### config.mk
export PLATFORM = ihp-sg13g2
export DESIGN_NAME = poll_core
export DESIGN_NICKNAME = d
export VERILOG_FILES = /design/src/rtl/poll_core_pkg.sv /design/src/rtl/poll_core_busy_handshake.sv /design/src/rtl/poll_core.sv
export SDC_FILE = /design/constraint.sdc
export NUM_CORES = 1
export LEC_CHECK = 0
export ABC_AREA = 1
export BUFFER_PORTS_ARGS = -buffer_cell sg13g2_buf_2
export CAP_MARGIN = 20
export CORE_ASPECT_RATIO = 0.75
export CORE_MARGIN = 20
export CORE_UTILIZATION = 58
export CTS_BUF_LIST = sg13g2_buf_8
export DETAILED_ROUTE_END_ITERATION = 8
export PLACE_DENSITY = 0.84
export SLEW_MARGIN = 0
export SYNTH_ARGS = -nofsm -noshare
export SYNTH_HDL_FRONTEND = slang
export SYNTH_HIERARCHICAL = 1
export SYNTH_SLANG_ARGS = --single-unit
### constraint.sdc
create_clock -name clk_core -period 1.5 [get_ports clk_core]
set_input_delay 0.075 -clock clk_core [delete_from_list [all_inputs] [get_ports clk_core]]
set_output_delay 0.075 -clock clk_core [all_outputs]
set_load 0.01 [all_outputs]
### src/rtl/poll_core_pkg.sv
// Shared types and constants for the sensor polling core.
// Holds FSM encoding, frame header nibble and threshold helpers.
package poll_core_pkg;

  typedef enum logic [2:0] {
    IDLE,
    I2C_REQ,
    I2C_WAIT,
    CHECK,
    TX_HDR,
    TX_DATA,
    NEXT
  } state_t;

  localparam logic [3:0] HDR_NIBBLE = 4'hA;
  localparam logic [7:0] DEF_TH_LO  = 8'd50;
  localparam logic [7:0] DEF_TH_HI  = 8'd120;
  localparam logic [7:0] DEF_HYST   = 8'd5;

  // Returns {set, clear}; 9-bit math so lo+hy and s+hy never wrap.
  function automatic logic [1:0] judge(
    input logic [7:0] s,
    input logic [7:0] lo,
    input logic [7:0] hi,
    input logic [7:0] hy
  );
    logic [8:0] s9, lo9, hi9, hy9;
    logic       set, clr;
    s9  = {1'b0, s};
    lo9 = {1'b0, lo};
    hi9 = {1'b0, hi};
    hy9 = {1'b0, hy};
    set = (s9 < lo9) || (s9 > hi9);
    clr = (s9 >= lo9 + hy9) && (s9 + hy9 <= hi9);
    return {set, clr};
  endfunction

endpackage

### src/rtl/poll_core_busy_handshake.sv
// Request/busy handshake with per-phase timeout.
// Phase 1 holds req until busy rises; phase 2 waits for busy to fall.
module busy_handshake #(
  parameter int TIMEOUT = 255
) (
  input  logic clk,
  input  logic rst,
  input  logic en,
  input  logic busy,
  output logic req,
  output logic done,
  output logic fail
);

  localparam int CW = $clog2(TIMEOUT + 1);

  typedef enum logic {H_REQ, H_WAIT} phase_t;

  phase_t        phase, phase_d;
  logic [CW-1:0] cnt, cnt_d;
  logic          expired;

  assign expired = (cnt == CW'(TIMEOUT - 1));

  always_ff @(posedge clk or posedge rst) begin
    if (rst) begin
      phase <= H_REQ;
      cnt   <= '0;
    end else begin
      phase <= phase_d;
      cnt   <= cnt_d;
    end
  end

  always_comb begin
    req     = 1'b0;
    done    = 1'b0;
    fail    = 1'b0;
    phase_d = phase;
    cnt_d   = cnt;
    if (!en) begin
      phase_d = H_REQ;
      cnt_d   = '0;
    end else begin
      unique case (phase)
        H_REQ: begin
          req = 1'b1;
          if (busy) begin
            phase_d = H_WAIT;
            cnt_d   = '0;
          end else if (expired) begin
            fail  = 1'b1;
            cnt_d = '0;
          end else begin
            cnt_d = cnt + 1'b1;
          end
        end
        H_WAIT: begin
          if (!busy) begin
            done    = 1'b1;
            phase_d = H_REQ;
            cnt_d   = '0;
          end else if (expired) begin
            fail    = 1'b1;
            phase_d = H_REQ;
            cnt_d   = '0;
          end else begin
            cnt_d = cnt + 1'b1;
          end
        end
        default: phase_d = H_REQ;
      endcase
    end
  end

endmodule

### src/rtl/poll_core.sv
// Periodic I2C sensor poller with threshold alarms and UART reporting.
// Each round reads N_CH channels, judges them, and sends header+data.
module poll_core
  import poll_core_pkg::*;
#(
  parameter int         N_CH     = 4,
  parameter logic [7:0] I2C_DEV  = 8'h57,
  parameter logic [7:0] REG_BASE = 8'h05,
  parameter logic [7:0] TH_LO    = DEF_TH_LO,
  parameter logic [7:0] TH_HI    = DEF_TH_HI,
  parameter logic [7:0] HYST     = DEF_HYST,
  parameter int         PERIOD   = 1000,
  parameter int         TIMEOUT  = 255
) (
  input  logic            clk_core,
  input  logic            reset,
  output logic            ler_i2c,
  output logic [7:0]      add_I2C,
  output logic [7:0]      reg_I2C,
  input  logic            busy_I2C,
  input  logic [7:0]      din_I2C,
  output logic            send_UART,
  output logic [7:0]      tx_data_UART,
  input  logic            tx_busy_UART,
  input  logic            alarma,
  output logic            alarma_out,
  output logic [N_CH-1:0] ch_alarm,
  output logic [N_CH-1:0] ch_err
);

  localparam int PW = $clog2(PERIOD + 1);

  state_t          state, state_d;
  logic [3:0]      ch, ch_d;
  logic [PW-1:0]   pcnt;
  logic            wrap;
  logic [7:0]      sample;
  logic [N_CH-1:0] ch_mask, alarm_d;
  logic [1:0]      verdict;
  logic            mute, alarma_q;
  logic            i2c_en, i2c_req, i2c_done, i2c_fail;
  logic            uart_en, uart_req, uart_done, uart_fail;

  assign wrap    = (pcnt == PW'(PERIOD - 1));
  assign ch_mask = N_CH'(1) << ch;
  assign verdict = judge(sample, TH_LO, TH_HI, HYST);
  assign i2c_en  = (state == I2C_REQ) || (state == I2C_WAIT);
  assign uart_en = (state == TX_HDR) || (state == TX_DATA);

  busy_handshake #(.TIMEOUT(TIMEOUT)) u_i2c (
    .clk  (clk_core),
    .rst  (reset),
    .en   (i2c_en),
    .busy (busy_I2C),
    .req  (i2c_req),
    .done (i2c_done),
    .fail (i2c_fail)
  );

  busy_handshake #(.TIMEOUT(TIMEOUT)) u_uart (
    .clk  (clk_core),
    .rst  (reset),
    .en   (uart_en),
    .busy (tx_busy_UART),
    .req  (uart_req),
    .done (uart_done),
    .fail (uart_fail)
  );

  assign ler_i2c   = (state == I2C_REQ) && i2c_req;
  assign send_UART = uart_req;
  assign add_I2C   = i2c_en ? I2C_DEV : 8'h00;
  assign reg_I2C   = i2c_en ? REG_BASE + {4'h0, ch} : 8'h00;

  always_comb begin
    tx_data_UART = 8'h00;
    unique case (1'b1)
      state == TX_HDR:  tx_data_UART = {HDR_NIBBLE, ch};
      state == TX_DATA: tx_data_UART = sample;
      default:          tx_data_UART = 8'h00;
    endcase
  end

  always_ff @(posedge clk_core or posedge reset) begin
    if (reset) begin
      state <= IDLE;
      ch    <= '0;
      pcnt  <= '0;
    end else begin
      state <= state_d;
      ch    <= ch_d;
      pcnt  <= wrap ? '0 : pcnt + 1'b1;
    end
  end

  // Wraps outside IDLE are dropped: a late round is never queued.
  always_comb begin
    state_d = state;
    ch_d    = ch;
    unique case (state)
      IDLE: if (wrap) begin
        state_d = I2C_REQ;
        ch_d    = '0;
      end
      I2C_REQ:
        if (busy_I2C)      state_d = I2C_WAIT;
        else if (i2c_fail) state_d = CHECK;
      I2C_WAIT:
        if (i2c_done || i2c_fail) state_d = CHECK;
      CHECK: state_d = TX_HDR;
      TX_HDR:
        if (uart_fail)      state_d = NEXT;
        else if (uart_done) state_d = TX_DATA;
      TX_DATA:
        if (uart_done || uart_fail) state_d = NEXT;
      NEXT:
        if (ch == 4'(N_CH - 1)) begin
          state_d = IDLE;
        end else begin
          state_d = I2C_REQ;
          ch_d    = ch + 1'b1;
        end
      default: state_d = IDLE;
    endcase
  end

  always_comb begin
    alarm_d = ch_alarm;
    if (state == CHECK && (ch_err & ch_mask) == '0) begin
      if (verdict[1])      alarm_d = ch_alarm | ch_mask;
      else if (verdict[0]) alarm_d = ch_alarm & ~ch_mask;
    end
  end

  always_ff @(posedge clk_core or posedge reset) begin
    if (reset) begin
      sample     <= 8'h00;
      ch_err     <= '0;
      ch_alarm   <= '0;
      mute       <= 1'b0;
      alarma_q   <= 1'b0;
      alarma_out <= 1'b0;
    end else begin
      if (state == I2C_WAIT && i2c_done) begin
        sample <= din_I2C;
        ch_err <= ch_err & ~ch_mask;
      end else if (i2c_fail) begin
        sample <= 8'hFF;
        ch_err <= ch_err | ch_mask;
      end
      ch_alarm <= alarm_d;
      alarma_q <= alarma;
      // A freshly raised alarm overrides a same-cycle mute press.
      if (|(alarm_d & ~ch_alarm))  mute <= 1'b0;
      else if (alarma && !alarma_q) mute <= 1'b1;
      alarma_out <= (|ch_alarm) & ~mute;
    end
  end

endmodule

==> flow_summary.yaml, run 1 <==
outcome:
  status: "completed"
global_route:
  global_route.usage.total: 0.0713
  via_count_of_the_first_global_routing_pass: 2515
  grt_pass1_wl_um: 15200
  largest_net_degree_at_the_start_of_global_routing: 9
  overflow: 0
  grt_antenna_before_repair: 0
drt:
  wire_per_inst_um: 21.6
  drtIter0Drc: 154
  route.detailed.vias_per_inst: 5.68
  drcViolationCount: 0
  finalWirelength_um: 9280
  num_vias: 2442
  antenna_violating_nets_post_route: 0
  firstDrtPassIters: 5
worst_setup_path:
  criticalPathCategory: "flip-flop to flip-flop"
  endpoint_kind: "flip-flop"
  critPathLaunchType: "flip-flop"
  cpMaxStageDelayCell: "sg13g2_dfrbpq_2"
  critical_path_fanouts_max: 6
  worst-path-buf-inv: 0
  critical-path-top-delay-family: "simple AND/OR/NAND/NOR gates"
  max_stage_delay_ns: 0.22
  crit_chain: "nor2_1 -> nand2_1 -> nand2_1 -> nand2_2 -> nor2_2 -> nor2b_1 -> nand2b_1 -> nand3_1 -> nor2_1 -> a21oi_1"
  cp.arrival_ns: 1.43
  worst_ep_required_time_ns: 1.55
synth:
  ys_seq_area_frac: 0.492
  yosys_most_used_dff: "sg13g2_dfrbpq_1"
  post_synth_main_area_contributors: "sg13g2_dfrbpq_1 (49%), sg13g2_nor2_1 (6.3%), sg13g2_inv_1 (5.8%)"
  yosysWarningCount: 5
  synth_cell_types: 28
  netlist_area_sq_um: 5380
  synthDominantAreaCellType: "sg13g2_dfrbpq_1"
  synth_common_cells: "sg13g2_inv_1 (57), sg13g2_dfrbpq_1 (54), sg13g2_nor2_1 (47)"
  post_synth.cell_area_avg_sq_um: 14.5
  postSynthCellCount: 372
  yosys.area.top_type_share: 0.492
  synth_seq_cells: 54
  most_repeated_cell_in_the_gate_level_netlist_after_synthesis: "sg13g2_inv_1"
clocking:
  htreeDepth: 3
  cts.path.max_buffers: 2
  postCtsSetupBuffers: 0
  ctsRootBufferMaster: "sg13g2_buf_8"
  worst_setup_hold_path_clk_slew_ns: 0.03
  tritoncts_clock_tree: "done"
  cts_inserted_buffers: 9
  cts.sinks: 54
  clk_latency_ns: 0.18
timing:
  finClkSkew_ns: 0.00206
  finalSetupTns_ns: 0
  finalCritPeriodShare: 0.915
  final_period_minus_worst_setup_slack_ns: 1.37
  timing.final.setup_violations: 0
  finalHoldViolations: 0
  grt_setup_unrepaired: "false"
  fanout_violations: 0
  layout_setup_ws_ns: 0.128
  timing_worst_slew_pin_value_ns: 0.227
  fmax_mhz: 729
  maxSlewViolCount: 0
  slew_headroom: 0.910
  whs_ns: 0.0609
die:
  die_w_um: 151
  starting_density_of_the_core: 0.611
  fp.dieArea_sq_um: 18700
  top_level_ports: 48
  n_taps: 0
  core_area_sq_um: 8800
  die-height_um: 123
  rows: 21
power:
  ir_worst_vdd_mv: 8.94
  p_leak_uw: 0.207
  power.density_nw_per_um2: 778
run:
  max_cap_violations: 0
place:
  port_buffers: 41
  gp_congestion: 0.547
  place.detailed.hpwl_um: 7510
  dpl_cell_area_sq_um: 5750
  dpl_worst_slack_ns: 0.0928
cells_and_area:
  layout.filler_cells: 436
  area_growth_syn_to_layout_pct: 11.5
  final_layout_size_suffix_gt1_frac: 0.235
  finish.instance_area_sq_um: 5990
  finalCoreUtilization: 0.681
  final_nets: 443
  multi_input_comb_area_sq_um: 2240
  diodes: 0
  ff_latch_area_sq_um: 2650
min_path:
  hold_path.class: "input pin to flip-flop"
## state kept, by name, summed over array words and instances, names as in the netlist, 3 cells and up
name and count:
ch 4, ch_alarm 4, ch_err 4, pcnt 10, sample 8, state 3
u_i2c/cnt 8, u_uart/cnt 8
## layout make-up
cell class / count / share of cell area
clock buffers: 9 / 0.0354
clock inverters: 2 / 0.00182
inverters: 61 / 0.0590
multi-input cells: 243 / 0.374
flip-flops and latches: 54 / 0.442
tie cells: 6 / 0.00727
repair buffers: 55 / 0.0811
## worst min-delay path, delay by kind of cell
| kind | cells | cell delay [ns] |
|---|---|---|
| buffers and inverters | 2 | 0.10 |
| AND/OR/NAND/NOR | 1 | 0.03 |
## per-stage QoR
step	instances	total power, uW
2_1_floorplan	377	3460
3_3_place_gp	418	3830
3_5_place_dp	418	3880
4_1_cts	430	4670
5_1_grt	430	4910
6_report	430	4670
## logic make-up after synthesis
logic type | count (synthesis) | share of synthesized area
buf+inv | 74 | 0.0908
xor+xnor | 7 | 0.0189
simple gates | 193 | 0.319
flops | 54 | 0.492
other cells | 1 | 0.00135
compound gates | 43 | 0.0776
## report_power, final
part | total (uW) | switching [uW] | internal, uW
logic | 1430 | 872 | 553
registers | 2460 | 159 | 2300
clock network | 777 | 332 | 445
total | 4670 | 1360 | 3300
## placed cells by master (no fill, tap or decap), types with 15 or more instances in the layout
cell type,count
sg13g2_nor2_2,16
sg13g2_nand3_1,17
sg13g2_nor2_1,46
sg13g2_nand2_1,37
sg13g2_buf_2,43
sg13g2_o21ai_1,15
sg13g2_inv_1,59
sg13g2_nand2_2,19
sg13g2_dfrbpq_1,53
sg13g2_a21oi_1,16
sg13g2_nor3_1,20
## final timing paths
kind                                      start                     end  slack, ns  cells past startpoint
max                        state[0]$_DFFE_PP0P_    state[0]$_DFFE_PP0P_       0.13                     10
min                                tx_busy_UART  u_uart/phase$_DFF_PP0_       0.06                      3
max reg2reg                state[0]$_DFFE_PP0P_    state[0]$_DFFE_PP0P_       0.13                     10
min reg2reg                    mute$_DFFE_PP0P_    alarma_out$_DFF_PP0_       0.25                      1
max in group asynchronous                 reset   sample[2]$_DFFE_PP0P_       0.86                      4
min in group asynchronous                 reset   u_i2c/phase$_DFF_PP0_       0.12                      2
## per-layer routing
metal | wire (um) | up-vias | GRT usage
Metal1 | - | 1326 | -
Metal2 | 4720 | 1066 | 0.164
Metal3 | 4400 | 50 | 0.124
Metal4 | 164 | 0 | 0
Metal5 | 0 | - | 0
## timing repair
item / in CTS / in global routing
setup endpoints to repair: 0 / 11
hold buffers: 1 / 0
endpoints found under the hold margin: 1 / 0
resized for setup: 0 / 3
No activity file was read; power rests on OpenSTA's default activity.
==> run 2: changes to the inputs <==
Settings changed: HOLD_SLACK_MARGIN from default to 0.02, PLACE_DENSITY 0.84 to 0.83.
==> flow_summary.yaml, run 2 (synthesis results as in run 1) <==
worst_setup_path:
  worst_r2r_path_depth: 9
  crit_end: "sample[0]$_DFFE_PP0P_"
  worst_ep_required_time_ns: 1.54
  regToRegEndpoint: "sample[0]$_DFFE_PP0P_"
  critical_path_fanouts_max: 8
  endpoint_kind: "flip-flop"
  criticalPathCategory: "flip-flop to flip-flop"
  reg2reg_slack_ns: 0.12
  critPathLaunch: "state[0]$_DFFE_PP0P_"
  cp.arrival_ns: 1.42
  launch_instance_of_the_worst_register_to_register_path: "state[0]$_DFFE_PP0P_"
  critPathLaunchType: "flip-flop"
cells_and_area:
  layout.filler_cells: 432
  area_growth_syn_to_layout_pct: 11.4
  finish.instance_area_sq_um: 5990
  final_nets: 442
  largest_register: "pcnt"
  final_cell_mix: "sg13g2_inv_1 (59), sg13g2_dfrbpq_1 (53), sg13g2_nor2_1 (46)"
  mostFrequentLayoutCell: "sg13g2_inv_1"
  flip_flop_count_of_the_largest_register_after_layout: 10
  final_layout_size_suffix_gt1_frac: 0.238
  finalCoreUtilization: 0.680
  diodes: 0
timing:
  fanout_violations: 0
  grt_setup_unrepaired: "false"
  finalCritPeriodShare: 0.918
  finClkSkew_ns: 0.00201
  finalHoldViolations: 0
  finalSetupTns_ns: 0
  slew_headroom: 0.904
  maxSlewViolCount: 0
  timing_worst_slew_pin_value_ns: 0.241
  final_period_minus_worst_setup_slack_ns: 1.38
  timing.final.setup_violations: 0
  fmax_mhz: 726
  layout_setup_ws_ns: 0.123
run:
  max_cap_violations: 0
global_route:
  via_count_of_the_first_global_routing_pass: 2530
  grt_antenna_before_repair: 0
  overflow: 0
  global_route.usage.total: 0.0699
  largest_net_degree_at_the_start_of_global_routing: 9
  grt_pass1_wl_um: 14900
place:
  port_buffers: 41
  place.detailed.hpwl_um: 7210
  gp_congestion: 0.555
  dpl_cell_area_sq_um: 5740
  dpl_worst_slack_ns: 0.0559
power:
  ir_worst_vdd_mv: 15.6
  p_leak_uw: 0.207
  power.density_nw_per_um2: 781
die:
  die_w_um: 151
  top_level_ports: 48
  rows: 21
  n_taps: 0
  starting_density_of_the_core: 0.611
  die-height_um: 123
  core_area_sq_um: 8800
  fp.dieArea_sq_um: 18700
outcome:
  status: "completed"
drt:
  top_signal_layer_used: "Metal5"
  drcViolationCount: 0
  detail_route.wirelength.metal2_um: 4700
  num_vias: 2454
  metal3WireLength_um: 4430
  length_of_routed_metal4_wiring_um: 204
  finalWirelength_um: 9360
  route.detailed.vias_per_inst: 5.72
  wire_per_inst_um: 21.8
  firstDrtPassIters: 4
  antenna_violating_nets_post_route: 0
  drtIter0Drc: 96
clocking:
  cts_inserted_buffers: 9
  htreeDepth: 3
  ctsRootBufferMaster: "sg13g2_buf_8"
  clk_latency_ns: 0.17
  tritoncts_clock_tree: "done"
  cts.sinks: 54
  cts.path.max_buffers: 2
  worst_setup_hold_path_clk_slew_ns: 0.03
min_path:
  hold_path.class: "input pin to flip-flop"
  holdPathStages: 3
==> run 2: cell count changes in the layout (fill, tap and decap cells not counted) <==
cell,before,now
sg13g2_buf_1,11,9
sg13g2_buf_2,43,44
==> run 2: cell type report <==
class	instances	area, sq um	share of cell area
Multi-Input combinational cell	243	2240	0.374
Clock inverter	2	10.9	0.00182
Sequential cell	54	2650	0.442
Clock buffer	9	212	0.0355
Tie cell	6	43.5	0.00727
Timing Repair Buffer	54	481	0.0803
Inverter	61	354	0.0591
==> run 2: power breakdown <==
part / switching [uW] / total, uW / internal (uW)
combinational: 881 / 1440 / 554
sequential: 163 / 2470 / 2300
clock: 330 / 775 / 445
total: 1370 / 4680 / 3300
==> run 2: repair_timing <==
action | CTS | global route
setup buffers | 0 | 0
endpoints found under the setup margin | 0 | 12
hold endpoints to repair | 1 | 0
hold buffers | 1 | 0
gates resized for setup | 0 | 4
==> run 2: through the flow <==
stage	hold WS [ns]	power (uW)	instances
finish	0.0649	4680	429
global route	0.0573	4910	429
CTS	0.0578	4690	429
detailed placement	0.172	3880	417
global placement	0.172	3840	417
floorplan	0.107	3460	377
==> run 2: worst max-delay path: stages (launching register included) <==
cell and delay, ns:
sg13g2_dfrbpq_2 0.23, sg13g2_nor2_1 0.09, sg13g2_nand2_1 0.14, sg13g2_nand2_1 0.12, sg13g2_nand2_2 0.07, sg13g2_nor2_2 0.09
sg13g2_nor2b_1 0.13, sg13g2_buf_1 0.15, sg13g2_nor2_2 0.12, sg13g2_a22oi_1 0.10
==> run 2: how the worst min path moves through the flow <==
stage                       startpoint                      to  slack, ns
after detailed placement        alarma      alarma_q$_DFF_PP0_       0.17
after global placement          alarma      alarma_q$_DFF_PP0_       0.17
after global routing      tx_busy_UART  u_uart/phase$_DFF_PP0_       0.06
after floorplan                 alarma      alarma_q$_DFF_PP0_       0.11
final                     tx_busy_UART  u_uart/phase$_DFF_PP0_       0.06
after CTS                 tx_busy_UART  u_uart/phase$_DFF_PP0_       0.06
==> run 2: routing by layer <==
metal | track usage | vias to the layer above
Metal3 | 0.123 | 46
Metal5 | 0 | -
Metal4 | 0 | 4
Metal1 | - | 1314
Metal2 | 0.159 | 1090
==> run 3: changes to the inputs <==
Settings changed: CORE_UTILIZATION 58 to 63, PLACE_DENSITY 0.83 to 0.89.
Clock period 1.5 ns to 1.7 ns, I/O delays scaled along.
==> flow_summary.yaml, run 3 (synthesis results as in run 1) <==
global_route:
  global_route.usage.metal4: 0
  largest_net_degree_at_the_start_of_global_routing: 9
  top_usage_layer: "Metal2"
  grtUsagemetal2: 0.218
  grt_pass1_wl_um: 15900
  via_count_of_the_first_global_routing_pass: 2560
  grt_util_metal3: 0.117
  grt_antenna_before_repair: 0
  global_route.usage.total: 0.0802
  overflow: 0
die:
  n_taps: 0
  starting_density_of_the_core: 0.670
  core_area_sq_um: 8020
  fp.dieArea_sq_um: 17600
  die_w_um: 147
  rows: 20
  top_level_ports: 48
  die-height_um: 120
outcome:
  status: "completed"
power:
  power_frac_seq: 0.525
  power.total_uw: 4130
  ir_worst_vdd_mv: 6.64
  power_frac_clock: 0.167
  power_switching_share: 0.296
  p_int_uw: 2910
  power.switching_uw: 1230
  p_leak_uw: 0.160
  combinationalPowerShare: 0.308
  power.density_nw_per_um2: 692
place:
  dpl_cell_area_sq_um: 5740
  gp_congestion: 0.530
  dpl_worst_slack_ns: 0.283
  place.detailed.hpwl_um: 7870
  placedCellCount: 417
  port_buffers: 41
timing:
  maxSlewViolCount: 0
  slew_headroom: 0.865
  fmax_mhz: 694
  finalCritPeriodShare: 0.847
  timing_worst_slew_pin_value_ns: 0.339
  layout_setup_ws_ns: 0.260
  grt_setup_unrepaired: "false"
  timing.final.setup_violations: 0
  finClkSkew_ns: 0.00298
  finalHoldViolations: 0
  finalSetupTns_ns: 0
  final_period_minus_worst_setup_slack_ns: 1.44
  fanout_violations: 0
cells_and_area:
  mostFrequentLayoutCell: "sg13g2_inv_1"
  final_nets: 442
  flip_flop_count_of_the_largest_register_after_layout: 10
  multi_input_comb_area_sq_um: 2240
  largest_register: "pcnt"
  final_layout_size_suffix_gt1_frac: 0.226
  final_cell_mix: "sg13g2_inv_1 (59), sg13g2_dfrbpq_1 (54), sg13g2_nor2_1 (47)"
  layoutNonFillerInstCount: 429
  layout.filler_cells: 375
  ff_latch_area_sq_um: 2650
  diodes: 0
  finish.instance_area_sq_um: 5980
  area_growth_syn_to_layout_pct: 11.2
drt:
  antenna_violating_nets_post_route: 0
  drcViolationCount: 0
  route.detailed.vias_per_inst: 5.87
  finalWirelength_um: 9810
  wire_per_inst_um: 22.9
  firstDrtPassIters: 4
  num_vias: 2518
  drtIter0Drc: 157
clocking:
  cts_inserted_buffers: 9
  cts_hold_repair.buffers: 1
  htreeDepth: 3
  worst_setup_hold_path_clk_slew_ns: 0.03
  postCtsSetupBuffers: 0
  ctsRootBufferMaster: "sg13g2_buf_8"
  cts.sinks: 54
  clk_latency_ns: 0.18
  tritoncts_clock_tree: "done"
  cts.path.max_buffers: 2
  cts_repair_resizes: 0
worst_setup_path:
  criticalPathCategory: "flip-flop to flip-flop"
  critPathLaunchType: "flip-flop"
  critical-path-top-delay-family: "simple AND/OR/NAND/NOR gates"
  worst-path-buf-inv: 2
  endpoint_kind: "flip-flop"
  crit_chain: "inv_4 -> nor2_2 -> nand2_1 -> nand2_1 -> nand2_2 -> nor2_2 -> nor2b_1 -> buf_1 -> nor2_1 -> a22oi_1"
  critical_path_fanouts_max: 8
  cpMaxStageDelayCell: "sg13g2_dfrbpq_1"
  worst_ep_required_time_ns: 1.75
  cp.arrival_ns: 1.49
  max_stage_delay_ns: 0.26
min_path:
  hold_path.class: "input pin to flip-flop"
run:
  max_cap_violations: 0
-- run 3: changes by cell type in the layout (fill, tap and decap cells not counted) --
cell             before  now
sg13g2_nor2_2        16   15
sg13g2_dfrbpq_2       1    0
sg13g2_buf_1          9   12
sg13g2_dfrbpq_1      53   54
sg13g2_buf_2         44   41
sg13g2_nor2_1        46   47
-- run 3: worst min-delay path: stages --
cell	delay [ns]
sg13g2_buf_2	0.06
sg13g2_inv_1	0.03
sg13g2_a22oi_1	0.05
-- run 3: metrics by stage --
| step | util | hold slack, ns |
|---|---|---|
| final | 0.745 | 0.0804 |
| after global routing | 0.745 | 0.0735 |
| after CTS | 0.745 | 0.0721 |
| after detailed placement | 0.715 | 0.188 |
| after global placement | 0.715 | 0.182 |
| after floorplan | - | 0.117 |
-- run 3: layout make-up --
cell class,count,area share
inverters,61,0.0592
clock buffers,9,0.0355
flip-flops and latches,54,0.443
tie cells,6,0.00729
clock inverters,2,0.00182
repair buffers,54,0.0795
multi-input cells,243,0.374
-- run 3: power by group through the flow --
| stage | Clock [uW] | Sequential, uW | Combinational [uW] |
|---|---|---|---|
| 2_1_floorplan | 0 | 2160 | 892 |
| 3_3_place_gp | 0 | 2170 | 1200 |
| 3_5_place_dp | 0 | 2180 | 1260 |
| 4_1_cts | 699 | 2170 | 1280 |
| 5_1_grt | 749 | 2190 | 1410 |
| 6_report | 692 | 2170 | 1270 |
-- run 3: path summary, 6_finish.rpt --
kind,startpoint,endpoint,slack (ns),cells past startpoint
max,state[0]$_DFFE_PP0P_,sample[5]$_DFFE_PP0P_,0.26,10
min,din_I2C[6],sample[6]$_DFFE_PP0P_,0.08,3
max reg2reg,state[0]$_DFFE_PP0P_,sample[5]$_DFFE_PP0P_,0.26,10
min reg2reg,mute$_DFFE_PP0P_,alarma_out$_DFF_PP0_,0.25,1
max in group asynchronous,reset,ch_alarm[2]$_DFF_PP0_,0.97,4
min in group asynchronous,reset,u_uart/phase$_DFF_PP0_,0.13,2
-- run 3: metal layers --
metal	wire, um	part of all wire
Metal4	399	0.041
Metal5	0	0
Metal3	4120	0.42
Metal2	5300	0.54
